Note: the PDK is modified. The flow below ran on ASAP7 with modified .lib files, in which the cells' delays, pin capacitances and power were randomly rescaled. The results are therefore not those of the original ASAP7. The other PDK files (.lef, .gds, wire RC) are unchanged.

File: src/rtl/mem_port_arbiter.sv
// Purpose : shares one single-ported RAM between instruction fetch and the data (load/store) path.
// Latency : request sampled in IDLE at cycle N -> ram_en at N+1 -> ack at N+2+RAM_LAT.
// Backpr. : requesters hold their request until acked; stall is high while any request is unacked.
//
// Ports:
//   clk, rst_n                  clock (rising edge), asynchronous active-low reset
//   i_req/i_addr                fetch request and address, held until i_ack
//   i_ack/i_rdata               one-cycle fetch done pulse, registered instruction word
//   d_rd/d_wr/d_addr/d_wdata    data read/write request, address and store data, held until d_ack
//   d_ack/d_rdata               one-cycle data done pulse, registered load data (read acks only)
//   ram_en/ram_we/ram_addr/
//   ram_wdata/ram_rdata         RAM strobe, write enable, address, write data, read data
//   stall                       combinational stall to the core
module mem_port_arbiter #(
    parameter int AW      = 32,
    parameter int DW      = 32,
    parameter int RAM_LAT = 1    // legal range 1..15 (counter is 4 bits)
) (
    input  logic          clk,
    input  logic          rst_n,
    input  logic          i_req,
    input  logic [AW-1:0] i_addr,
    output logic          i_ack,
    output logic [DW-1:0] i_rdata,
    input  logic          d_rd,
    input  logic          d_wr,
    input  logic [AW-1:0] d_addr,
    input  logic [DW-1:0] d_wdata,
    output logic          d_ack,
    output logic [DW-1:0] d_rdata,
    output logic          ram_en,
    output logic          ram_we,
    output logic [AW-1:0] ram_addr,
    output logic [DW-1:0] ram_wdata,
    input  logic [DW-1:0] ram_rdata,
    output logic          stall
);

    typedef enum logic [1:0] {
        ST_IDLE  = 2'd0,
        ST_ISSUE = 2'd1,
        ST_WAIT  = 2'd2,
        ST_ACK   = 2'd3
    } state_t;

    typedef enum logic {
        GR_FETCH = 1'b0,
        GR_DATA  = 1'b1
    } grant_t;

    localparam logic [3:0] LP_CNT_LOAD = 4'(RAM_LAT - 1);

    state_t        r_state;
    state_t        w_state_nxt;
    logic [3:0]    r_cnt;
    // Doubles as the owner of the in-flight access: it is updated on every grant.
    grant_t        r_last_grant;
    logic          r_ram_we;
    logic [AW-1:0] r_ram_addr;
    logic [DW-1:0] r_ram_wdata;
    logic [DW-1:0] r_i_rdata;
    logic [DW-1:0] r_d_rdata;

    logic          w_d_req;
    logic          w_grant_f;
    logic          w_grant_d;
    logic          w_capture;

    assign w_d_req = d_rd | d_wr;

    // ------------------------------------------------------------------
    // Next-state and grant decision
    // ------------------------------------------------------------------
    always_comb begin
        w_state_nxt = r_state;
        w_grant_f   = 1'b0;
        w_grant_d   = 1'b0;
        case (r_state)
            ST_IDLE: begin
                // Data wins only if fetch is idle or fetch was served last;
                // with reset value DATA this makes fetch win the first tie.
                if (w_d_req && (!i_req || r_last_grant == GR_FETCH)) begin
                    w_grant_d   = 1'b1;
                    w_state_nxt = ST_ISSUE;
                end else if (i_req) begin
                    w_grant_f   = 1'b1;
                    w_state_nxt = ST_ISSUE;
                end
            end
            ST_ISSUE: w_state_nxt = ST_WAIT;
            ST_WAIT: begin
                if (r_cnt == 4'd0) begin
                    w_state_nxt = ST_ACK;
                end
            end
            // Requests are deliberately not looked at here, so a request that
            // is still high after its ack is only seen again in IDLE.
            ST_ACK:   w_state_nxt = ST_IDLE;
            default:  w_state_nxt = ST_IDLE;
        endcase
    end

    // Read data is valid in the last WAIT cycle; writes never capture.
    assign w_capture = (r_state == ST_WAIT) && (r_cnt == 4'd0) && !r_ram_we;

    // ------------------------------------------------------------------
    // State, counter and grant registers
    // ------------------------------------------------------------------
    always_ff @(posedge clk or negedge rst_n) begin
        if (!rst_n) begin
            r_state <= ST_IDLE;
        end else begin
            r_state <= w_state_nxt;
        end
    end

    always_ff @(posedge clk or negedge rst_n) begin
        if (!rst_n) begin
            r_cnt <= 4'd0;
        end else if (r_state == ST_ISSUE) begin
            r_cnt <= LP_CNT_LOAD;
        end else if (r_state == ST_WAIT && r_cnt != 4'd0) begin
            r_cnt <= r_cnt - 4'd1;
        end
    end

    always_ff @(posedge clk or negedge rst_n) begin
        if (!rst_n) begin
            r_last_grant <= GR_DATA;
            r_ram_we     <= 1'b0;
            r_ram_addr   <= '0;
            r_ram_wdata  <= '0;
        end else if (w_grant_d) begin
            // d_rd and d_wr together count as a write.
            r_last_grant <= GR_DATA;
            r_ram_we     <= d_wr;
            r_ram_addr   <= d_addr;
            r_ram_wdata  <= d_wdata;
        end else if (w_grant_f) begin
            r_last_grant <= GR_FETCH;
            r_ram_we     <= 1'b0;
            r_ram_addr   <= i_addr;
            r_ram_wdata  <= '0;
        end
    end

    // ------------------------------------------------------------------
    // Read data return
    // ------------------------------------------------------------------
    always_ff @(posedge clk or negedge rst_n) begin
        if (!rst_n) begin
            r_i_rdata <= '0;
            r_d_rdata <= '0;
        end else if (w_capture) begin
            if (r_last_grant == GR_FETCH) begin
                r_i_rdata <= ram_rdata;
            end else begin
                r_d_rdata <= ram_rdata;
            end
        end
    end

    // ------------------------------------------------------------------
    // Outputs
    // ------------------------------------------------------------------
    assign ram_en    = (r_state == ST_ISSUE);
    assign ram_we    = r_ram_we;
    assign ram_addr  = r_ram_addr;
    assign ram_wdata = r_ram_wdata;
    assign i_ack     = (r_state == ST_ACK) && (r_last_grant == GR_FETCH);
    assign d_ack     = (r_state == ST_ACK) && (r_last_grant == GR_DATA);
    assign i_rdata   = r_i_rdata;
    assign d_rdata   = r_d_rdata;

    // Gated with rst_n so every output reads 0 while reset is held, even if
    // a requester keeps its request raised.
    assign stall = rst_n & ((i_req & ~i_ack) | (w_d_req & ~d_ack));

endmodule

File: config.mk
export PLATFORM = asap7
export DESIGN_NAME = mem_port_arbiter
export DESIGN_NICKNAME = d
export VERILOG_FILES = /design/src/rtl/mem_port_arbiter.sv
export SDC_FILE = /design/constraint.sdc
export NUM_CORES = 1
export LEC_CHECK = 0
export BUFFER_PORTS_ARGS = -buffer_cell BUFx2_ASAP7_75t_R
export CAP_MARGIN = 5
export CORE_ASPECT_RATIO = 0.8
export CORE_MARGIN = 1
export CORE_UTILIZATION = 55
export CORNER = TC
export CTS_CLUSTER_DIAMETER = 30
export DETAILED_ROUTE_END_ITERATION = 8
export HOLD_SLACK_MARGIN = 12.0
export PLACE_DENSITY = 0.87
export REMOVE_ABC_BUFFERS = 1
export SKIP_LAST_GASP = 1
export SLEW_MARGIN = 20
export SYNTH_ARGS = -nofsm -noshare
export SYNTH_HDL_FRONTEND = slang
export SYNTH_SLANG_ARGS = --single-unit
export TC_NLDM_LIB_FILES = /design/modified/asap7sc7p5t_AO_RVT_TT_nldm_211120.lib /design/modified/asap7sc7p5t_INVBUF_RVT_TT_nldm_220122.lib /design/modified/asap7sc7p5t_OA_RVT_TT_nldm_211120.lib /design/modified/asap7sc7p5t_SIMPLE_RVT_TT_nldm_211120.lib /design/modified/asap7sc7p5t_SEQ_RVT_TT_nldm_220123.lib
File: constraint.sdc
# times in ps, capacitances in fF
create_clock -name clk -period 535 [get_ports clk]
set_input_delay 53.5 -clock clk [delete_from_list [all_inputs] [get_ports clk]]
set_output_delay 53.5 -clock clk [all_outputs]
set_load 0.5 [all_outputs]
File: asap7_excerpts/config.mk
# Excerpt of asap7/config.mk
# A value set with ?= is a default, which the design's own settings replace.
export DONT_USE_CELLS          = *x1p*_ASAP7* *xp*_ASAP7*
export DONT_USE_CELLS          += SDF* ICG*
export PLACE_DENSITY ?= 0.60
export MIN_ROUTING_LAYER       ?= M2
export MIN_CLK_ROUTING_LAYER   ?= M4
export MAX_ROUTING_LAYER       ?= M7
File: asap7_excerpts/tech.lef
# Excerpt of asap7/lef/asap7_tech_1x_201209.lef
LAYER M1
  TYPE ROUTING ;
  DIRECTION VERTICAL ;
  PITCH 0.036 ;
  WIDTH 0.018 ;
END M1
LAYER M2
  TYPE ROUTING ;
  DIRECTION HORIZONTAL ;
  WIDTH 0.018 ;
  PITCH 0.045 0.036 ;
END M2
LAYER M3
  TYPE ROUTING ;
  DIRECTION VERTICAL ;
  PITCH 0.036 ;
  WIDTH 0.018 ;
END M3
LAYER M4
  TYPE ROUTING ;
  DIRECTION HORIZONTAL ;
  PITCH 0.048 ;
  WIDTH 0.024 ;
END M4
LAYER M5
  TYPE ROUTING ;
  DIRECTION VERTICAL ;
  PITCH 0.048 ;
  WIDTH 0.024 ;
END M5
LAYER M6
  TYPE ROUTING ;
  DIRECTION HORIZONTAL ;
  PITCH 0.064 ;
  WIDTH 0.032 ;
END M6
LAYER M7
  TYPE ROUTING ;
  DIRECTION VERTICAL ;
  PITCH 0.064 ;
  WIDTH 0.032 ;
  TYPE ROUTING ;
  DIRECTION VERTICAL ;
END M7
# Excerpt of asap7/lef/asap7sc7p5t_28_R_1x_220121a.lef
SITE asap7sc7p5t
  CLASS CORE ;
  SIZE 0.054 BY 0.270 ;
END asap7sc7p5t
File: asap7_excerpts/setRC.tcl
# Excerpt of asap7/setRC.tcl
# Resistance in kohm and capacitance in fF, per um of wire. Final timing uses extracted values instead.
set_layer_rc -layer M2 -resistance 4.62311E-02 -capacitance 1.84542E-01
set_layer_rc -layer M3 -resistance 3.63251E-02 -capacitance 1.53955E-01
set_layer_rc -layer M4 -resistance 2.03083E-02 -capacitance 1.89434E-01
set_layer_rc -layer M5 -resistance 1.93005E-02 -capacitance 1.71593E-01
set_layer_rc -layer M6 -resistance 1.18619E-02 -capacitance 1.76146E-01
set_layer_rc -layer M7 -resistance 1.25311E-02 -capacitance 1.47030E-01
set_wire_rc -signal -resistance 3.23151E-02 -capacitance 1.73323E-01
set_wire_rc -clock -resistance 5.13971E-02 -capacitance 1.44549E-01
File: asap7_excerpts/modified/cells.lib
/* modified .lib (not the original values) */
/* An excerpt, not the whole library; the values are the modified ones that the flow read. It holds,
   for a selection of cell families, the type with the most instances after synthesis of run 1. Some
   cells of the worst setup path after layout of run 1 are included. Some of that path's arcs have
   their delay table, with only the index points near the path's slews and loads. Of an arc's
   conditions, only those that set its delay on the path are kept. The other tables are samples, cut
   to their first index points. Units and nominal conditions, the same in each file, are given once.
   Other cells, attributes and tables are omitted. */
/* /design/modified/asap7sc7p5t_AO_RVT_TT_nldm_211120.lib (modified) */
library (asap7sc7p5t_AO_RVT_TT_nldm_211120) {
  delay_model : table_lookup;
  capacitive_load_unit (1,ff);
  leakage_power_unit : "1pW";
  time_unit : "1ps";
  voltage_unit : "1V";
  nom_voltage : 0.7;
  lu_table_template (delay_template_7x7_x1) {
    variable_1 : input_net_transition;
    variable_2 : total_output_net_capacitance;
  }
  cell (AO21x1_ASAP7_75t_R) {
    area : 0.08748;
    leakage_power () {
      value : 87.3598;
    }
    pin (Y) {
      direction : output;
      function : "(A1 * A2) + (B)";
      max_capacitance : 46.08;
    }
    pin (A1) {
      direction : input;
      capacitance : 0.528224;
      rise_capacitance : 0.528224;
      fall_capacitance : 0.520105;
    }
    pin (A2) {
      direction : input;
      capacitance : 0.541519;
      rise_capacitance : 0.541519;
      fall_capacitance : 0.541129;
    }
    pin (B) {
      direction : input;
      capacitance : 0.5422;
      rise_capacitance : 0.536284;
      fall_capacitance : 0.5422;
    }
  }
  cell (AO21x2_ASAP7_75t_R) {
    area : 0.10206;
    pin (Y) {
      direction : output;
      function : "(A1 * A2) + (B)";
      max_capacitance : 92.16;
      timing () {
        related_pin : "B";
        timing_sense : positive_unate;
        timing_type : combinational;
        when : "(!A1 * A2)";
        cell_fall (delay_template_7x7_x1) {
          index_1 ("20, 40");
          index_2 ("1.44, 2.88");
          values ( \
            "30.6489, 34.3311", \
            "35.8285, 39.4657" \
          );
        }
      }
    }
    pin (A1) {
      direction : input;
      capacitance : 0.528522;
      rise_capacitance : 0.528522;
      fall_capacitance : 0.521328;
    }
    pin (A2) {
      direction : input;
      capacitance : 0.54321;
      rise_capacitance : 0.54321;
      fall_capacitance : 0.542828;
    }
    pin (B) {
      direction : input;
      capacitance : 0.543824;
      rise_capacitance : 0.536946;
      fall_capacitance : 0.543824;
    }
  }
}
/* /design/modified/asap7sc7p5t_INVBUF_RVT_TT_nldm_220122.lib (modified) */
library (asap7sc7p5t_INVBUF_RVT_TT_nldm_211120) {
  lu_table_template (delay_template_7x7_x1) {
    variable_1 : input_net_transition;
    variable_2 : total_output_net_capacitance;
  }
  power_lut_template (power_template_7x7_x1) {
    variable_1 : input_transition_time;
    variable_2 : total_output_net_capacitance;
  }
  cell (BUFx2_ASAP7_75t_R) {
    area : 0.0729;
    leakage_power () {
      value : 103.684;
    }
    pin (Y) {
      direction : output;
      function : "A";
      max_capacitance : 92.16;
    }
    pin (A) {
      direction : input;
      capacitance : 0.357967;
      rise_capacitance : 0.357967;
      fall_capacitance : 0.357934;
    }
  }
  cell (BUFx6f_ASAP7_75t_R) {
    area : 0.1458;
    pin (Y) {
      direction : output;
      function : "A";
      max_capacitance : 184.32;
      timing () {
        related_pin : "A";
        timing_sense : positive_unate;
        timing_type : combinational;
        cell_rise (delay_template_7x7_x1) {
          index_1 ("80, 160");
          index_2 ("11.52, 23.04");
          values ( \
            "30.3883, 36.7", \
            "37.8299, 44.1627" \
          );
        }
        cell_fall (delay_template_7x7_x1) {
          index_1 ("5, 10, 20, 40");
          index_2 ("23.04, 46.08, 92.16");
          values ( \
            "22.5745, 32.7086, 52.6973", \
            "24.0358, 34.1671, 54.1691", \
            "26.8222, 36.9387, 56.9021", \
            "31.8066, 41.9097, 61.9734" \
          );
        }
      }
    }
    pin (A) {
      direction : input;
      capacitance : 0.805923;
      rise_capacitance : 0.805132;
      fall_capacitance : 0.805923;
    }
  }
  cell (INVx1_ASAP7_75t_R) {
    area : 0.04374;
    leakage_power () {
      value : 20.9751;
    }
    pin (Y) {
      direction : output;
      function : "!A";
      max_capacitance : 46.08;
      timing () {
        related_pin : "A";
        timing_sense : negative_unate;
        timing_type : combinational;
        cell_rise (delay_template_7x7_x1) {
          index_1 ("20, 40, 80, 160");
          index_2 ("5.76, 11.52");
          values ( \
            "37.6507, 63.8485", \
            "46.3558, 72.5151", \
            "63.0107, 90.4257", \
            "86.7341, 123.076" \
          );
        }
      }
      internal_power () {
        related_pin : "A";
        rise_power (power_template_7x7_x1) {
          index_1 ("5, 10");
          index_2 ("0.72, 1.44");
          values ( \
            "0.154402, 0.158441", \
            "0.147621, 0.151432" \
          );
        }
      }
    }
    pin (A) {
      direction : input;
      capacitance : 0.477345;
      rise_capacitance : 0.477345;
      fall_capacitance : 0.477128;
    }
  }
}
/* /design/modified/asap7sc7p5t_OA_RVT_TT_nldm_211120.lib (modified) */
library (asap7sc7p5t_OA_RVT_TT_nldm_211120) {
  lu_table_template (delay_template_7x7_x1) {
    variable_1 : input_net_transition;
    variable_2 : total_output_net_capacitance;
  }
  power_lut_template (power_template_7x7_x1) {
    variable_1 : input_transition_time;
    variable_2 : total_output_net_capacitance;
  }
  cell (OA21x2_ASAP7_75t_R) {
    area : 0.10206;
    leakage_power () {
      value : 129.81;
    }
    pin (Y) {
      direction : output;
      function : "(A1 * B) + (A2 * B)";
      max_capacitance : 92.16;
      internal_power () {
        related_pin : "B";
        when : "(!A1 * A2)";
        rise_power (power_template_7x7_x1) {
          index_1 ("5, 10, 20");
          index_2 ("1.44, 2.88");
          values ( \
            "0.132157, 0.138543", \
            "0.129339, 0.135533", \
            "0.126155, 0.129023" \
          );
        }
      }
    }
    pin (A1) {
      direction : input;
      capacitance : 0.493669;
      rise_capacitance : 0.486959;
      fall_capacitance : 0.493669;
    }
    pin (A2) {
      direction : input;
      capacitance : 0.520553;
      rise_capacitance : 0.519692;
      fall_capacitance : 0.520553;
    }
    pin (B) {
      direction : input;
      capacitance : 0.509662;
      rise_capacitance : 0.509662;
      fall_capacitance : 0.502949;
    }
  }
  cell (OA22x2_ASAP7_75t_R) {
    area : 0.1458;
    pin (Y) {
      direction : output;
      function : "(A1 * B1) + (A1 * B2) + (A2 * B1) + (A2 * B2)";
      max_capacitance : 92.16;
      timing () {
        related_pin : "A2";
        timing_sense : positive_unate;
        timing_type : combinational;
        when : "(!A1 * B1 * !B2)";
        cell_rise (delay_template_7x7_x1) {
          index_1 ("10, 20, 40");
          index_2 ("1.44, 2.88");
          values ( \
            "21.0619, 24.3806", \
            "23.8595, 27.1784", \
            "28.9291, 32.3009" \
          );
        }
      }
    }
    pin (A1) {
      direction : input;
      capacitance : 0.487039;
      rise_capacitance : 0.481114;
      fall_capacitance : 0.487039;
    }
    pin (A2) {
      direction : input;
      capacitance : 0.521418;
      rise_capacitance : 0.521418;
      fall_capacitance : 0.520897;
    }
    pin (B1) {
      direction : input;
      capacitance : 0.445135;
      rise_capacitance : 0.445064;
      fall_capacitance : 0.445135;
    }
    pin (B2) {
      direction : input;
      capacitance : 0.493647;
      rise_capacitance : 0.493647;
      fall_capacitance : 0.487596;
    }
  }
}
/* /design/modified/asap7sc7p5t_SIMPLE_RVT_TT_nldm_211120.lib (modified) */
library (asap7sc7p5t_SIMPLE_RVT_TT_nldm_211120) {
  lu_table_template (delay_template_7x7_x1) {
    variable_1 : input_net_transition;
    variable_2 : total_output_net_capacitance;
  }
  cell (AND2x2_ASAP7_75t_R) {
    area : 0.08748;
    leakage_power () {
      value : 107.846;
    }
    pin (Y) {
      direction : output;
      function : "(A * B)";
      max_capacitance : 92.16;
      timing () {
        related_pin : "A";
        timing_sense : positive_unate;
        timing_type : combinational;
        cell_rise (delay_template_7x7_x1) {
          index_1 ("5, 10, 20");
          index_2 ("1.44, 2.88, 5.76");
          values ( \
            "16.2859, 19.289, 24.5067", \
            "17.3011, 20.2952, 25.5329", \
            "19.2359, 22.2248, 27.4492" \
          );
        }
      }
    }
    pin (A) {
      direction : input;
      capacitance : 0.376994;
      rise_capacitance : 0.376994;
      fall_capacitance : 0.36668;
    }
    pin (B) {
      direction : input;
      capacitance : 0.410531;
      rise_capacitance : 0.410299;
      fall_capacitance : 0.410531;
    }
  }
  cell (NAND2x1_ASAP7_75t_R) {
    area : 0.08748;
    leakage_power () {
      value : 41.056;
    }
    pin (Y) {
      direction : output;
      function : "(!A) + (!B)";
      max_capacitance : 46.08;
    }
    pin (A) {
      direction : input;
      capacitance : 0.881263;
      rise_capacitance : 0.881263;
      fall_capacitance : 0.849034;
    }
    pin (B) {
      direction : input;
      capacitance : 0.881395;
      rise_capacitance : 0.88007;
      fall_capacitance : 0.881395;
    }
  }
  cell (NAND2x2_ASAP7_75t_R) {
    area : 0.1458;
    pin (Y) {
      direction : output;
      function : "(!A) + (!B)";
      max_capacitance : 92.16;
      timing () {
        related_pin : "B";
        timing_sense : negative_unate;
        timing_type : combinational;
        cell_fall (delay_template_7x7_x1) {
          index_1 ("80, 160");
          index_2 ("2.88, 5.76, 11.52");
          values ( \
            "24.7977, 34.6504, 49.8213", \
            "30.9195, 44.5112, 65.1193" \
          );
        }
      }
    }
    pin (A) {
      direction : input;
      capacitance : 1.71062;
      rise_capacitance : 1.71062;
      fall_capacitance : 1.64431;
    }
    pin (B) {
      direction : input;
      capacitance : 1.81517;
      rise_capacitance : 1.81394;
      fall_capacitance : 1.81517;
    }
  }
  cell (NOR2x2_ASAP7_75t_R) {
    area : 0.1458;
    leakage_power () {
      value : 118.171;
    }
    pin (Y) {
      direction : output;
      function : "(!A * !B)";
      max_capacitance : 92.16;
      timing () {
        related_pin : "A";
        timing_sense : negative_unate;
        timing_type : combinational;
        cell_rise (delay_template_7x7_x1) {
          index_1 ("5, 10, 20");
          index_2 ("1.44, 2.88, 5.76");
          values ( \
            "10.6499, 13.9163, 20.3427", \
            "12.353, 15.6406, 22.0991", \
            "15.0395, 18.7114, 25.2188" \
          );
        }
      }
    }
    pin (A) {
      direction : input;
      capacitance : 1.58325;
      rise_capacitance : 1.52736;
      fall_capacitance : 1.58325;
    }
    pin (B) {
      direction : input;
      capacitance : 1.68168;
      rise_capacitance : 1.68168;
      fall_capacitance : 1.67569;
    }
  }
  cell (OR2x2_ASAP7_75t_R) {
    area : 0.08748;
    leakage_power () {
      value : 73.5911;
    }
    pin (Y) {
      direction : output;
      function : "(A) + (B)";
      max_capacitance : 92.16;
      timing () {
        related_pin : "A";
        timing_sense : positive_unate;
        timing_type : combinational;
        cell_rise (delay_template_7x7_x1) {
          index_1 ("5, 10");
          index_2 ("1.44, 2.88, 5.76");
          values ( \
            "14.5783, 17.2365, 21.9918", \
            "15.9683, 18.6391, 23.3966" \
          );
        }
      }
    }
    pin (A) {
      direction : input;
      capacitance : 0.405374;
      rise_capacitance : 0.396366;
      fall_capacitance : 0.405374;
    }
    pin (B) {
      direction : input;
      capacitance : 0.416611;
      rise_capacitance : 0.416611;
      fall_capacitance : 0.415647;
    }
  }
  cell (TIEHIx1_ASAP7_75t_R) {
    area : 0.04374;
    leakage_power () {
      value : 0.613783;
    }
    pin (H) {
      direction : output;
      function : "1";
    }
  }
  cell (XOR2x2_ASAP7_75t_R) {
    area : 0.16038;
    leakage_power () {
      value : 129.219;
    }
    pin (Y) {
      direction : output;
      function : "(A * !B) + (!A * B)";
      max_capacitance : 92.16;
      timing () {
        related_pin : "A";
        timing_sense : positive_unate;
        timing_type : combinational;
        when : "!B";
        cell_rise (delay_template_7x7_x1) {
          index_1 ("5, 10, 20");
          index_2 ("1.44, 2.88, 5.76");
          values ( \
            "21.0536, 24.6241, 30.7435", \
            "22.1561, 25.7242, 31.8435", \
            "24.2004, 27.7519, 33.8499" \
          );
        }
      }
    }
    pin (A) {
      direction : input;
      capacitance : 0.930045;
      rise_capacitance : 0.847538;
      fall_capacitance : 0.930045;
    }
    pin (B) {
      direction : input;
      capacitance : 0.981751;
      rise_capacitance : 0.981751;
      fall_capacitance : 0.97398;
    }
  }
}
/* /design/modified/asap7sc7p5t_SEQ_RVT_TT_nldm_220123.lib (modified) */
library (asap7sc7p5t_SEQ_RVT_TT_nldm_220123) {
  lu_table_template (delay_template_7x7) {
    variable_1 : input_net_transition;
    variable_2 : total_output_net_capacitance;
  }
  power_lut_template (passive_power_template_7x1) {
    variable_1 : input_transition_time;
  }
  cell (DFFASRHQNx1_ASAP7_75t_R) {
    area : 0.37908;
    leakage_power () {
      value : 115.422;
    }
    pin (QN) {
      direction : output;
      function : "IQN";
      max_capacitance : 46.08;
      timing () {
        related_pin : "CLK";
        timing_sense : non_unate;
        timing_type : rising_edge;
        cell_rise (delay_template_7x7) {
          index_1 ("10, 20");
          index_2 ("5.76, 11.52");
          values ( \
            "88.9222, 115.629", \
            "92.6167, 119.346" \
          );
        }
      }
    }
    pin (CLK) {
      direction : input;
      capacitance : 0.421238;
      rise_capacitance : 0.421238;
      fall_capacitance : 0.419597;
      internal_power () {
        when : "(!D * !RESETN * !SETN * !QN)";
        rise_power (passive_power_template_7x1) {
          index_1 ("5, 10");
          values ( \
            "0.18691, 0.184876" \
          );
        }
      }
    }
    pin (D) {
      direction : input;
      capacitance : 0.511128;
      rise_capacitance : 0.511128;
      fall_capacitance : 0.508467;
    }
    pin (RESETN) {
      direction : input;
      capacitance : 0.673209;
      rise_capacitance : 0.673209;
      fall_capacitance : 0.670965;
    }
    pin (SETN) {
      direction : input;
      capacitance : 0.9823;
      rise_capacitance : 0.980288;
      fall_capacitance : 0.9823;
    }
    ff (IQN,IQNN) {
      clear : "!SETN";
      clocked_on : "CLK";
      next_state : "!D";
      preset : "!RESETN";
    }
  }
}
Results with the modified .lib:
Word level (Yosys, flattened, before mapping)
Cells that the tools add are included.
{"block": "classes", "addsub": 1, "n_reduce_logical": 17, "eq_ne": 5, "n_mux": 18, "n_bitwise": 8}
{"cell": "$mux W32", "count": 4}
{"cell": "$mux W1", "count": 8}
{"cell": "$mux W4", "count": 2}
{"cell": "$pmux W2 S4", "count": 1}
{"cell": "$logic_and A1 B1 Y1", "count": 6}
{"cell": "$mux W2", "count": 3}
{"cell": "$reduce_and A2 Y1", "count": 3}
{"cell": "$eq A2 B2 Y1 const B", "count": 2}
{"cell": "$logic_not A4 Y1", "count": 1}
{"cell": "$reduce_bool A2 Y1", "count": 2}
{"cell": "$reduce_bool A4 Y1", "count": 1}
{"cell": "$sub A4 B1 Y4 const B", "count": 1}
{"cell": "$and A1 B1 Y1", "count": 3}
{"cell": "$ne A3 B3 Y1 const B", "count": 1}
{"cell": "$not A1 Y1", "count": 3}
{"cell": "$eq A2 B1 Y1 const B", "count": 1}
{"cell": "$logic_not A1 Y1", "count": 2}
{"cell": "$logic_not A2 Y1", "count": 1}
{"cell": "$ne A2 B2 Y1 const B", "count": 1}
{"cell": "$or A1 B1 Y1", "count": 2}
{"cell": "$logic_or A1 B1 Y1", "count": 1}
{"block": "word_totals", "in_bits": 133, "elab_cells": 57, "regBits": 136, "output_inout_bits": 133}

Longest topological paths before layout
Gate-level depths: netlist of run 1.
{"block": "logic_depth", "word_depth": 7, "ltp_mapped": 7}

Least setup slack after synthesis of run 1
No wires, ideal clock.
{"block": "synth_timing", "path_kind": "reg2out", "from": "register r_state[1]", "to": "output port stall", "slack_ps": 296.5, "arrival_ps": 185.0, "required_ps": 481.5, "n_path_buf": 2, "path_stages_with_launch": 7, "cell_sequence": "DFFASRHQNx1 > BUFx2 > INVx1 > AND3x1 > BUFx2 > OAI22x1 > AND2x2"}
{"block": "synth_via", "elab_chain_len": 6, "word_cells_on_any_way": 9}
{"element": "start: declaration", "line": "53", "rtl": "state_t r_state;"}
{"element": "start signal: assignment", "line": "113", "rtl": "r_state <= w_state_nxt;"}
{"element": "$eq A2 B2 Y1", "line": "170", "rtl": "assign i_ack = (r_state == ST_ACK) && (r_last_grant == GR_FETCH);"}
{"element": "$logic_and A1 B1 Y1", "line": "170"}
{"element": "net i_ack", "line": "23", "rtl": "output logic i_ack,"}
{"element": "$not A1 Y1", "line": "177", "rtl": "assign stall = rst_n & ((i_req & ~i_ack) | (w_d_req & ~d_ack));"}
{"element": "$and A1 B1 Y1", "line": "177"}
{"element": "$or A1 B1 Y1", "line": "177"}
{"element": "$and A1 B1 Y1", "line": "177"}
{"element": "end: declaration", "line": "36", "rtl": "output logic stall"}
The timed path passes the listed nets, and every way through them passes these cells.

Worst setup path after layout of run 1
{"block": "layout_timing", "from": "register r_state[0]", "to": "register r_ram_addr[12], in the netlist ram_addr[12]"}
{"block": "layout_via", "elab_chain_len": 3, "word_cells_on_any_way": 5}
{"element": "$logic_not A2 Y1 *", "line": "78", "rtl": "case (r_state)"}
{"element": "$mux W1", "line": "78"}
{"element": "$mux W32 / $reduce_bool A2 Y1 (equally long branches)"}
{"element": "end signal: assignment", "line": "137", "rtl": "r_ram_addr <= d_addr;"}
{"element": "end signal: assignment", "line": "142", "rtl": "r_ram_addr <= i_addr;"}
{"element": "end: declaration", "line": "59", "rtl": "logic [AW-1:0] r_ram_addr;"}
Every way passes the cells marked *; elsewhere a longest branch is shown, timed or not.
A chain may end at the register's enable or synchronous reset.

Cells and area after synthesis of run 1, for the excerpt's cell types
{"cell": "INVx1", "count": 137, "area_um2": 5.992}
{"cell": "DFFASRHQNx1", "count": 136, "area_um2": 51.555}
{"cell": "OA21x2", "count": 97, "area_um2": 9.900}
{"cell": "NAND2x1", "count": 67, "area_um2": 5.861}
{"cell": "BUFx2", "count": 64, "area_um2": 4.666}
{"cell": "AO21x1", "count": 35, "area_um2": 3.062}
{"cell": "OA22x2", "count": 32, "area_um2": 4.666}
{"cell": "BUFx6f", "count": 8, "area_um2": 1.166}
{"cell": "OR2x2", "count": 3, "area_um2": 0.262}
{"cell": "AND2x2", "count": 2, "area_um2": 0.175}
{"cell": "XOR2x2", "count": 1, "area_um2": 0.160}
{"cell": "NAND2x2", "count": 1, "area_um2": 0.146}
{"cell": "NOR2x2", "count": 1, "area_um2": 0.146}
{"cell": "AO21x2", "count": 1, "area_um2": 0.102}
{"cell": "TIEHIx1", "count": 1, "area_um2": 0.044}
{"cell": "types not in the excerpt (17)", "count": 59, "area_um2": 7.188}
{"cell": "all cells", "count": 645, "area_um2": 95.091}

Slew, load and delay along the final worst setup path of run 1
Extracted parasitics: loads include the wires, and delays are computed at the effective capacitance, not at the whole load.
{"block": "layout_path_start", "path_kind": "reg2reg", "launch_clk_at_ps": 54.9}
{"cell": "DFFASRHQNx1", "pins": "CLK to QN", "edges": "rise to rise", "input_wire_delay_ps": 0.0, "input_transition_ps": 10.9, "fanout": 10, "load_cap_fF": 8.30, "arc_delay_ps": 100.4}
{"cell": "NAND2x2", "pins": "B to Y", "edges": "rise to fall", "input_wire_delay_ps": 1.7, "input_transition_ps": 96.8, "fanout": 4, "load_cap_fF": 3.39, "arc_delay_ps": 27.9}
{"cell": "AO21x2", "pins": "B to Y", "edges": "fall to fall", "input_wire_delay_ps": 0.3, "input_transition_ps": 35.7, "fanout": 1, "load_cap_fF": 0.86, "arc_delay_ps": 33.2}
{"cell": "BUFx6f", "pins": "A to Y", "edges": "fall to fall", "input_wire_delay_ps": 0.0, "input_transition_ps": 13.3, "fanout": 68, "load_cap_fF": 45.32, "arc_delay_ps": 24.3}
{"cell": "INVx1", "pins": "A to Y", "edges": "fall to rise", "input_wire_delay_ps": 14.5, "input_transition_ps": 67.2, "fanout": 15, "load_cap_fF": 11.03, "arc_delay_ps": 81.3}
{"cell": "BUFx6f", "pins": "A to Y", "edges": "rise to rise", "input_wire_delay_ps": 3.1, "input_transition_ps": 127.4, "fanout": 18, "load_cap_fF": 12.82, "arc_delay_ps": 33.2}
{"cell": "OA22x2", "pins": "A2 to Y", "edges": "rise to rise", "input_wire_delay_ps": 5.9, "input_transition_ps": 28.5, "fanout": 1, "load_cap_fF": 0.67, "arc_delay_ps": 24.2}
{"block": "layout_path_end", "arrival_ps": 404.8, "required_ps": 569.9, "slack_ps": 165.1}

Results with the modified .lib:
==> results.md, run 1 <==
- The final standard cell area without fillers is 125 sq um.
- The layout overhead on the synthesized area is 31.7%.
- The critical path endpoint is ram_addr[12].
- The synthesized design contains 136 register bits.
- The die covers 230 sq um.
- The worst hold-check path type is in -> reg.
- The share of cells above drive strength 1 is 44.9%.
- The number of max-slew violations in the final report is 0.
- TritonCTS built the clock tree.
- The number of hold buffers added after CTS was 2.
- The number of maximum-capacitance constraint violations is 0.
- The total setup buffers inserted after CTS is 0.
- The die outline width is 16.7 um.
- The depth of the worst register-to-register path is 6.
- The critical path data arrival time is 405 ps.
- Dividing the detail-routed wire length by the instance count gives 1.98 um.
- The initial core utilization is 56.0%.
- The leftover overflow at the end of global routing is 0.
- The count of clock tree sinks is 136.
- The first global-routing pass estimated 3420 um of wire.
- The number of buffers added by the clock tree synthesis step is 17.
- The buffer type at the clock tree root is BUFx4_ASAP7_75t_R.
- The share of the Yosys chip area taken by registers is 54.2%.
- Counting along the longest clock path gives a buffer depth of 2.
- The synthesized netlist devotes 8.13% of its cell area to simple gates.
- The H-tree was split into 4 levels.
- Measured against its own limit, the worst slew margin works out to 28.2%.
- In the global route stage, overall resource usage came out at 11.4%.
- The total net switching power is 487 uW.
- Setup violations remaining at the end of the flow were counted as 0.
- The floorplan step defined a core boundary enclosing 170 sq um.
- The number of cells produced by synthesis is 645.
- For the worst setup path, the data required time is 570 ps.
- The synthesized-area fraction occupied by ao, oa, aoi and oai cells is 23.8%.
- The count of buffers added on input and output ports is 265.
- After detailed routing, the total wire length is 2190 um.
- The analysis attributes to cell leakage a power of 49.8 nW.
- Dividing the final minimum period by the clock period gives 69.1%.
- The kind of start point of the critical path is a flip-flop.
- After legalization and detailed placement, the total HPWL measured 1600 um.
- The number of vias per cell is 6.60.
- Across the routed clock network, the largest skew measured is 3.06 ps.
- The count of nets left with antenna violations once routing finished came out at 0.
- The synthesized design devotes to its leading area cell type 54.2% of total area.
- The capture instance of the worst register-to-register path is ram_addr[12].
- The most common flop cell mapped by yosys is DFFASRHQNx1_ASAP7_75t_R.
- The first element of the critical path is r_state[0].
- The fraction of synthesis flops using an asynchronous set or reset pin is 100%.
- After clock tree synthesis, the repair step resized 0 gates.
- In this run switching power makes up 33.4% of total power.
- The number of global-route vias before repair is 6796.
- The worst register-to-register path begins at r_state[0].
- The actual transition at the worst max-transition pin is 230 ps.
- The placed standard-cell area is 117 sq um.
- The maximum number of pins on one net before global-route repair is 114.
- The clock latency on the worst-skew pair is 55 ps.
- The fraction of power consumed by combinational cells is 46.3%.
- The average size of a mapped cell is 0.147 sq um.
- Derived from the worst setup path, the maximum achievable clock frequency is 2.70 GHz.
- Setup repair after global routing left no endpoint under its margin.
- The via count is 7296.
- Of the total synthesized cell area, the portion taken by full adders, half adders and majority gates is 0%.
- For this run, the number of Yosys warnings is 1.
- The part of the power in the clock network is 23.8%.
- The die boundary height is 13.8 um.
- The pre-antenna-repair detailed-routing pass consisted of 4 iterations.
- The first routing iteration left 169 violations.
- The number of library cell types mapped by synthesis is 32.
- For this run, design rule violations remaining after detail routing come to 0.
- The final count of hold timing violations was 0.
- The largest total area in the synthesized netlist belongs to DFFASRHQNx1_ASAP7_75t_R.
- The clock period could shrink to 370 ps.
- The setup check on the worst reg-to-reg path leaves a slack of 165 ps.
- Pin placement for this block handled 266 I/O pins.
- The classification of the worst setup path is reg -> reg.
- For the final routed database, the setup TNS stands at 0 ps.
- The power density of the placed cells is 11700 mW/mm^2.
- Registers are responsible for 29.8% of the overall power.
- Cell internal power was estimated by the tool at 971 uW.
- The number of nets in the final layout is 1140.
- The row count is 43.
- The largest fanout on the critical path is 68.
- Yosys attributes the largest share of cell area to DFFASRHQNx1_ASAP7_75t_R, OA21x2_ASAP7_75t_R, INVx1_ASAP7_75t_R.
- The global placer's final weighted congestion is 0.592.
- By area, the combinational part of the netlist is dominated by compound AO/OA/AOI/OAI gates.
- The worst setup path is captured at a flip-flop.
- The register clock-pin slew on the reported worst setup and hold paths is 12 ps.
- The area of the mapped netlist is 95.1 sq um.
- The flow ran to the end, and the final reports show no timing, DRC or antenna violations.
- The antenna diode count is 0.
- Of the total synthesized cell area, the portion taken by XOR and XNOR cells is 0.169%.
- VDD sags by at most 0.00579 V.
[Yosys cell counts, types with 3 or more instances]
master and n:
AO21x1_ASAP7_75t_R 35, AO32x1_ASAP7_75t_R 34, BUFx12f_ASAP7_75t_R 3, BUFx2_ASAP7_75t_R 64, BUFx3_ASAP7_75t_R 3, BUFx6f_ASAP7_75t_R 8, DFFASRHQNx1_ASAP7_75t_R 136, INVx1_ASAP7_75t_R 137
NAND2x1_ASAP7_75t_R 67, OA21x2_ASAP7_75t_R 97, OA22x2_ASAP7_75t_R 32, OR2x2_ASAP7_75t_R 3, OR3x1_ASAP7_75t_R 3
[worst min path at each step]
stage             startpoint      endpoint  slack, ps  cells after the start
6_report       ram_rdata[21]   d_rdata[21]         16                      2
5_1_grt        ram_rdata[22]   d_rdata[22]         12                      2
4_1_cts        ram_rdata[11]   d_rdata[11]         14                      2
3_5_place_dp           rst_n   i_rdata[17]         51                      1
3_3_place_gp           rst_n   d_rdata[21]         52                      1
2_1_floorplan          rst_n  r_last_grant         24                      0
[worst max-delay path: stages (launching register included)]
cell and delay [ps]:
DFFASRHQNx1_ASAP7_75t_R 100, NAND2x2_ASAP7_75t_R 28, AO21x2_ASAP7_75t_R 33, BUFx6f_ASAP7_75t_R 24, INVx1_ASAP7_75t_R 81, BUFx6f_ASAP7_75t_R 33
OA22x2_ASAP7_75t_R 24
[cells by family after synthesis]
| family | count (synthesis) |
|---|---|
| compound gates | 206 |
| xor+xnor | 1 |
| buf+inv | 216 |
| flops | 136 |
| other cells | 1 |
| simple gates | 85 |
[cells in the final DEF (no fill, tap or decap), drive strengths merged, types with 2 or more instances in the layout]
master       n
DFFASRHQN  136
AND3         2
NOR2         2
AOI211       2
OA21        97
OR3          3
OR2          3
AND2         2
BUF        306
AO32        34
OR5          2
NAND2       68
CKINVDC      6
OA22        32
INV        144
AO21        36
TIEHI      136
[registers in the layout, summed over array words and instances, names as in the netlist]
register / cells
ram_we: 1
r_state: 2
ram_wdata: 32
i_rdata: 32
ram_addr: 32
r_last_grant: 1
d_rdata: 32
r_cnt: 4
[metrics by stage]
stage	hold WS (ps)	setup WS, ps	power (mW)	util (%)	cells
after floorplan	24.2	123	0.856	-	702
after global placement	51.9	177	1.10	68.8	1059
after detailed placement	51.3	178	1.11	68.8	1059
after CTS	14.1	187	1.46	73.1	1093
after global routing	12.1	155	1.51	73.7	1106
final	15.7	165	1.46	73.7	1106
[cell type report]
| type | count | area, sq um |
|---|---|---|
| clock buffer | 20 | 4.68 |
| sequential | 136 | 51.6 |
| multi-input combinational | 292 | 30.6 |
| timing repair buffer | 286 | 21.3 |
| fill | 846 | 44.7 |
| tie | 136 | 5.95 |
| tap | 86 | 2.51 |
| inverter | 138 | 6.05 |
| clock inverter | 12 | 2.61 |
[power by group through the flow]
stage          Clock [mW]  Combinational [mW]  Sequential (mW)
6_report            0.348               0.676            0.435
3_3_place_gp            0               0.663            0.435
4_1_cts             0.350               0.675            0.435
5_1_grt             0.359               0.713            0.443
3_5_place_dp            0               0.673            0.437
2_1_floorplan           0               0.430            0.426
[metal layers]
layer  GRT usage, %  up-vias  wire length (um)
M6                0        2                 0
M3             22.7      665              1070
M7                0        -                 0
M2             23.1     3766               662
M5             5.52        4               164
M1                -     2645                 -
M4             5.05      214               288
No activity file was read; power rests on OpenSTA's default activity.
==> inputs of run 2 (changes only) <==
CORE_UTILIZATION = 51   (was 55)
PLACE_DENSITY = 0.82   (was 0.87)
clock period = 370 ps   (was 535 ps; I/O delays follow)
Results with the modified .lib:
==> results.md, run 2 (same netlist as run 1, synthesis figures left out) <==
- The share of cells above drive strength 1 is 52.2% (+7.3 points).
- The area used by multi-input combinational logic was 30.6 sq um (unchanged).
- The flow ran to the end, and the final reports show no timing, DRC or antenna violations.
- The capturing element type of the critical path is an output port.
- The leakage component of the power was 57.4 nW (+15%).
- The number of buffers added by the clock tree synthesis step is 17 (unchanged).
- The peak per-stage delay on the critical path was 63 ps (-38 ps).
- The number of nets in the final layout is 1296 (+14%).
- The initial core utilization is 52.6% (-3.4 points).
- The maximum number of pins on one net before global-route repair came to 79 (-31%).
- The combined flip-flop and latch cell area is 51.6 sq um (unchanged).
- The number of maximum-capacitance constraint violations was 0 (unchanged).
- The iteration-0 DRC count of the detailed router is 198 (+17%).
- The total routing resource utilization after global routing is 11.5% (+0.13 points).
- The final count of hold timing violations is 0 (unchanged).
- The full die area is 245 sq um (+6.8%).
- Leaving out fill and tap cells, the most frequent cell in the layout is BUFx2_ASAP7_75t_R.
- The count of placed standard cells in the final layout, fillers left out is 1263 (+14%).
- The first-pass GRT wire length is 3620 um (+5.8%).
- The cell family contributing the most delay on the critical path is flip-flops.
- Traced cell by cell, the critical path runs through BUFx6f, INVx1, AND3x1, OAI22x1, AND2x2, BUFx2.
- The classification of the worst setup path is reg -> out.
- The number of I/O port buffers is 265 (unchanged).
- The remaining number of nets flagged by the antenna check after routing is 0 (unchanged).
- The maximum buffer depth of the clock tree is 2 (unchanged).
- The worst path needs 275 ps of the cycle, external delays included.
- The endpoint required time on the critical path is 333 ps (-237 ps).
- The number of max-slew violations in the final report came to 0 (unchanged).
- The placed wire-length estimate was 1580 um (-1.3%).
- The buffer type at the clock tree root is BUFx4_ASAP7_75t_R.
- The detailed-router iteration count before antenna repair is 4 (unchanged).
- The row count is 44 (+2.3%).
- Dividing the final minimum period by the clock period gives 74.2%.
- On the critical path, the stage with the largest delay is an instance of DFFASRHQNx1_ASAP7_75t_R.
- The core region area is 181 sq um (+6.5%).
- The count of clock tree sinks was 136 (unchanged).
- The placed standard-cell area is 118 sq um (+0.80%).
- The mean routed wirelength per cell was 1.95 um (-1.5%).
- The actual transition at the worst max-transition pin is 157 ps (-72.6 ps).
- The post-placement cell count is 1067 (+0.76%).
- The number of instances resized during post-cts repair is 0 (unchanged).
- The critical path data arrival time came to 238 ps (-167 ps).
- The I/O pin count is 266 (unchanged).
- Static timing analysis puts the maximum clock frequency at 3.64 GHz.
- The layout overhead on the synthesized area is 41.9%.
- The register clock-pin slew on the reported worst setup and hold paths came to 11 ps (about the same).
- The global placer's final weighted congestion is 0.564 (-4.6%).
- The worst hold slack is 15.6 ps (-0.0764 ps).
- The worst hold-check path type is in -> reg.
- The worst relative slew slack is 50.8% (+23 points).
- The worst-case vdd ir drop is 0.00648 V (+12%).
- The final wirelength was 2460 um (+12%).
- The count of buffering cells on the critical path with inverters included is 3 (unchanged).
- The post-placement worst setup slack is 116 ps (-62.2 ps).
- The DRC violations left came to 0 (unchanged).
- The number of vias per cell is 6.39 (-3.1%).
- The antenna diode count is 0 (unchanged).
- The H-tree level count is 4 (unchanged).
- The final standard cell area without fillers is 135 sq um (+7.7%).
- The count of filler cells inserted in the layout is 782 (-7.6%).
- The die boundary height is 14.2 um (+3.3%).
- TritonCTS built the clock tree.
- The leftover overflow at the end of global routing was 0 (unchanged).
- The die outline width is 17.3 um (+3.4%).
- The utilization of the core after routing was 74.6% (+0.88 points).
- The worst clock skew on the final layout is 3.43 ps (+0.363 ps).
- The library cells used most frequently in the layout, excluding fill and tap cells, are BUFx2_ASAP7_75t_R, INVx1_ASAP7_75t_R, DFFASRHQNx1_ASAP7_75t_R, TIEHIx1_ASAP7_75t_R, OA21x2_ASAP7_75t_R.
- The kind of start point of the critical path is a flip-flop.
- The via count came to 8076 (+11%).
- Setup repair after global routing left no endpoint under its margin.
- The number of setup violations in the final report is 0 (unchanged).
- The clock latency on the worst-skew pair came to 55 ps (about the same).
- The number of global-route vias before repair is 7324 (+7.8%).
- The largest fanout on the critical path came to 12 (-82%).
- The post-route worst setup slack came to 95.3 ps (-69.8 ps).
- The power density of the placed cells was 15500 mW/mm^2 (+33%).
## run 2: cell count changes in the layout (fill, tap and decap cells not counted)
cell                      delta
BUFx24_ASAP7_75t_R           -3
INVx3_ASAP7_75t_R            +3
CKINVDCx5p33_ASAP7_75t_R     -1
CKINVDCx8_ASAP7_75t_R        -1
CKINVDCx6p67_ASAP7_75t_R     -3
BUFx2_ASAP7_75t_R          +150
BUFx3_ASAP7_75t_R            +1
BUFx6f_ASAP7_75t_R           +6
INVx6_ASAP7_75t_R            +1
BUFx10_ASAP7_75t_R           +2
## run 2: report_power, final
group          switching [mW]  internal [mW]
Sequential             0.0974          0.525
Clock                   0.160          0.257
Combinational           0.453          0.594
Total                   0.710           1.38
## run 2: layout make-up
| class | count | area share, % |
|---|---|---|
| multi-input cells | 292 | 22.7 |
| inverters | 138 | 4.49 |
| clock buffers | 20 | 2.86 |
| tie cells | 136 | 4.41 |
| flip-flops and latches | 136 | 38.2 |
| repair buffers | 442 | 24.5 |
| well taps | 88 | 1.90 |
| clock inverters | 11 | 0.929 |
## run 2: metrics by stage
step / setup TNS [ps] / power, mW
floorplan: -1611 / 1.24
global placement: 0 / 1.61
detailed placement: 0 / 1.63
CTS: 0 / 2.07
global route: 0 / 2.17
finish: 0 / 2.09
## run 2: worst paths after layout
| path | to | slack [ps] | start | depth (start not counted) |
|---|---|---|---|---|
| min | ram_wdata[1] | 16 | d_wdata[1] | 3 |
| min in group asynchronous | ram_addr[26] | 18 | rst_n | 4 |
| max in group asynchronous | ram_wdata[26] | 260 | rst_n | 5 |
| min reg2reg | ram_wdata[16] | 73 | ram_wdata[16] | 2 |
| max | stall | 95 | r_state[1] | 6 |
| max reg2reg | d_rdata[13] | 97 | r_cnt[0] | 5 |
## run 2: per-layer routing
layer | routed length, um | share of wire [%] | up-vias | global-route usage, %
M1 | - | - | 2956 | -
M4 | 347 | 14 | 179 | 5.04
M3 | 1200 | 49 | 739 | 22.9
M7 | 0 | 0 | - | 0
M6 | 0 | 0 | 0 | 0
M2 | 750 | 31 | 4202 | 24.3
M5 | 158 | 6.4 | 0 | 4.54
## run 2: repair_timing
| action | 4_1_cts | 5_1_grt |
|---|---|---|
| setup buffers | 0 | 0 |
| hold buffers | 117 | 48 |
| setup endpoints to repair | 0 | 0 |
| endpoints found under the hold margin | 172 | 55 |
## run 2: worst register-to-register path, stage delays in order, from the launching register on
cell                     delay, ps
DFFASRHQNx1_ASAP7_75t_R         77
NAND2x1_ASAP7_75t_R             30
OR5x1_ASAP7_75t_R               41
BUFx6f_ASAP7_75t_R              28
NAND2x1_ASAP7_75t_R             54
OA21x2_ASAP7_75t_R              24
==> inputs of run 3 (changes only) <==
CORE_UTILIZATION = 46   (was 51)
PLACE_DENSITY = 0.78   (was 0.82)
clock period = 236 ps   (was 370 ps; I/O delays follow)
Results with the modified .lib:
==> results.md, run 3 (same netlist as run 1, synthesis figures left out) <==
- The run finished, with violations left.
- The final reports fail on setup timing.
- The setup total negative slack is -9.46 ps (-9.46 ps).
- Tracing the worst setup path back leads to its startpoint at r_state[1].
- The number of max-slew violations in the final report came to 0 (unchanged).
- The number of nets in the final layout is 1460 (+13%).
- The number of global-route vias before repair is 8319 (+14%).
- The final critical path takes up 102% of the cycle.
- The die outline width is 18.1 um (+4.7%).
- The layout overhead on the synthesized area is 62.9%.
- The launching point of the worst reg2reg path is r_state[0].
- The post-route worst setup slack is -5.71 ps (-101 ps).
- The leakage component of the power is 75.7 nW (+32%).
- The clock latency on the worst-skew pair is 57 ps (+2 ps).
- The count of clock tree sinks came to 136 (unchanged).
- The register clock-pin slew on the reported worst setup and hold paths is 14 ps (+3 ps).
- The actual transition at the worst max-transition pin is 125 ps (-32.7 ps).
- The H-tree level count came to 4 (unchanged).
- The mean routed wirelength per cell is 2.08 um (+6.8%).
- Leaving out fill and tap cells, the most frequent cells in the layout are BUFx2_ASAP7_75t_R, DFFASRHQNx1_ASAP7_75t_R, TIEHIx1_ASAP7_75t_R.
- The count of placed standard cells in the final layout, fillers left out is 1434 (+14%).
- The setup slack of the most critical reg-to-reg path is -2 ps (-99 ps).
- The via count was 9158 (+13%).
- The number of maximum-capacitance constraint violations is 0 (unchanged).
- The initial core utilization is 46.7% (-5.8 points).
- The number of vias per cell was 6.39 (-0.12%).
- The antenna diode count is 0 (unchanged).
- The post-placement cell count is 1095 (+2.6%).
- The final count of hold timing violations came to 0 (unchanged).
- The iteration-0 DRC count of the detailed router is 189 (-4.5%).
- After layout, the minimum clock period comes to 242 ps.
- The critical path data arrival time is 218 ps (-20 ps).
- The placed wire-length estimate is 1680 um (+6.9%).
- The full die area came to 269 sq um (+9.4%).
- The capturing element type of the critical path is an output port.
- The remaining number of nets flagged by the antenna check after routing was 0 (unchanged).
- Static timing analysis puts the maximum clock frequency at 4.14 GHz.
- The share of cells above drive strength 1 is 60.1% (+7.9 points).
- The core region area is 204 sq um (+12%).
- TritonCTS built the clock tree.
- The row count was 47 (+6.8%).
- The kind of start point of the critical path is a flip-flop.
- The library cell used most frequently in the layout, excluding fill and tap cells, is BUFx2_ASAP7_75t_R.
- The DRC violations left is 0 (unchanged).
- The worst-case vdd ir drop is 0.0155 V (+140%).
- The endpoint required time on the critical path is 212 ps (-121 ps).
- The maximum number of pins on one net before global-route repair was 61 (-23%).
- The utilization of the core after routing is 76.1% (+1.6 points).
- The final wirelength is 2980 um (+21%).
- The wire length the detailed router placed on M2 is 834 um (+11%).
- The buffer type at the clock tree root is BUFx4_ASAP7_75t_R.
- The total routing resource utilization after global routing is 12.1% (+0.57 points).
- Setup repair after global routing could not meet its margin everywhere.
- The power density of the placed cells is 24500 mW/mm^2 (+59%).
- The classification of the worst setup path is reg -> out.
- The wire length on M4 is 365 um (+5.2%).
- The post-placement worst setup slack is 5.69 ps (-110 ps).
- The M3 wire length is 1570 um (+30%).
- The number of setup violations in the final report is 4 (+4).
- The detailed-router iteration count before antenna repair is 4 (unchanged).
- The maximum buffer depth of the clock tree is 2 (unchanged).
- The global placer's final weighted congestion is 0.563 (-0.30%).
- The first-pass GRT wire length is 4160 um (+15%).
- The largest fanout on the critical path is 4 (-8).
- The worst hold slack was 15.6 ps (-0.0163 ps).
- The I/O pin count is 266 (unchanged).
- The worst clock skew on the final layout is 4.75 ps (+1.32 ps).
- The leftover overflow at the end of global routing is 0 (unchanged).
- The number of I/O port buffers is 265 (unchanged).
- The die boundary height is 14.9 um (+4.5%).
- The worst relative slew slack came to 61.1% (+10 points).
- The worst hold path belongs to the class in -> async.
- The number of buffers added by the clock tree synthesis step was 17 (unchanged).
-- run 3: where the power goes --
| group | internal [mW] | switching [mW] |
|---|---|---|
| registers | 0.822 | 0.175 |
| logic | 1.23 | 0.818 |
| clock network | 0.446 | 0.314 |
-- run 3: layout make-up --
cell class                 count  area [sq um]
sequential                   136          51.6
tap                           94          2.74
multi-input combinational    292          32.0
clock inverter                14          4.24
inverter                     138          6.11
timing repair buffer         606          48.6
fill                         802          48.6
tie                          136          5.95
clock buffer                  18          3.81
-- run 3: stage by stage --
step | cell area (sq um) | power, mW
after floorplan | 94.1 | 1.94
after global placement | 121 | 2.63
after detailed placement | 121 | 2.65
after CTS | 146 | 3.57
after global routing | 155 | 3.93
final | 155 | 3.80
-- run 3: what timing repair did --
item / 4_1_cts / 5_1_grt
setup buffers: 3 / 6
resized for setup: 5 / 37
endpoints found under the setup margin: 2 / 80
pin swaps: 3 / 2
cloned: 0 / 6
hold buffers: 227 / 65
endpoints found under the hold margin: 171 / 39
-- run 3: worst max-delay path, cell delays in order, from the launching register on --
cell and delay [ps]:
DFFASRHQNx1_ASAP7_75t_R 69, BUFx6f_ASAP7_75t_R 20, OR3x1_ASAP7_75t_R 22, INVx2_ASAP7_75t_R 11, OAI22x1_ASAP7_75t_R 9, AND2x2_ASAP7_75t_R 17, BUFx3_ASAP7_75t_R 13
-- run 3: final timing paths --
check | end | cells past startpoint
setup / recovery | stall | 6
hold / removal | d_rdata[0] | 5
setup reg to reg | i_rdata[27] | 7
hold reg to reg | ram_wdata[0] | 2
max in group asynchronous | r_last_grant | 6
min in group clk | ram_wdata[0] | 4
-- run 3: per-layer routing --
layer,track usage (%),share of wire [%],vias to the layer above
M1,-,-,3285
M4,3.49,12,213
M6,0,0,2
M7,0,0.10,-
M2,24.6,28,4792
M5,6.33,7.0,2
M3,25.0,53,864
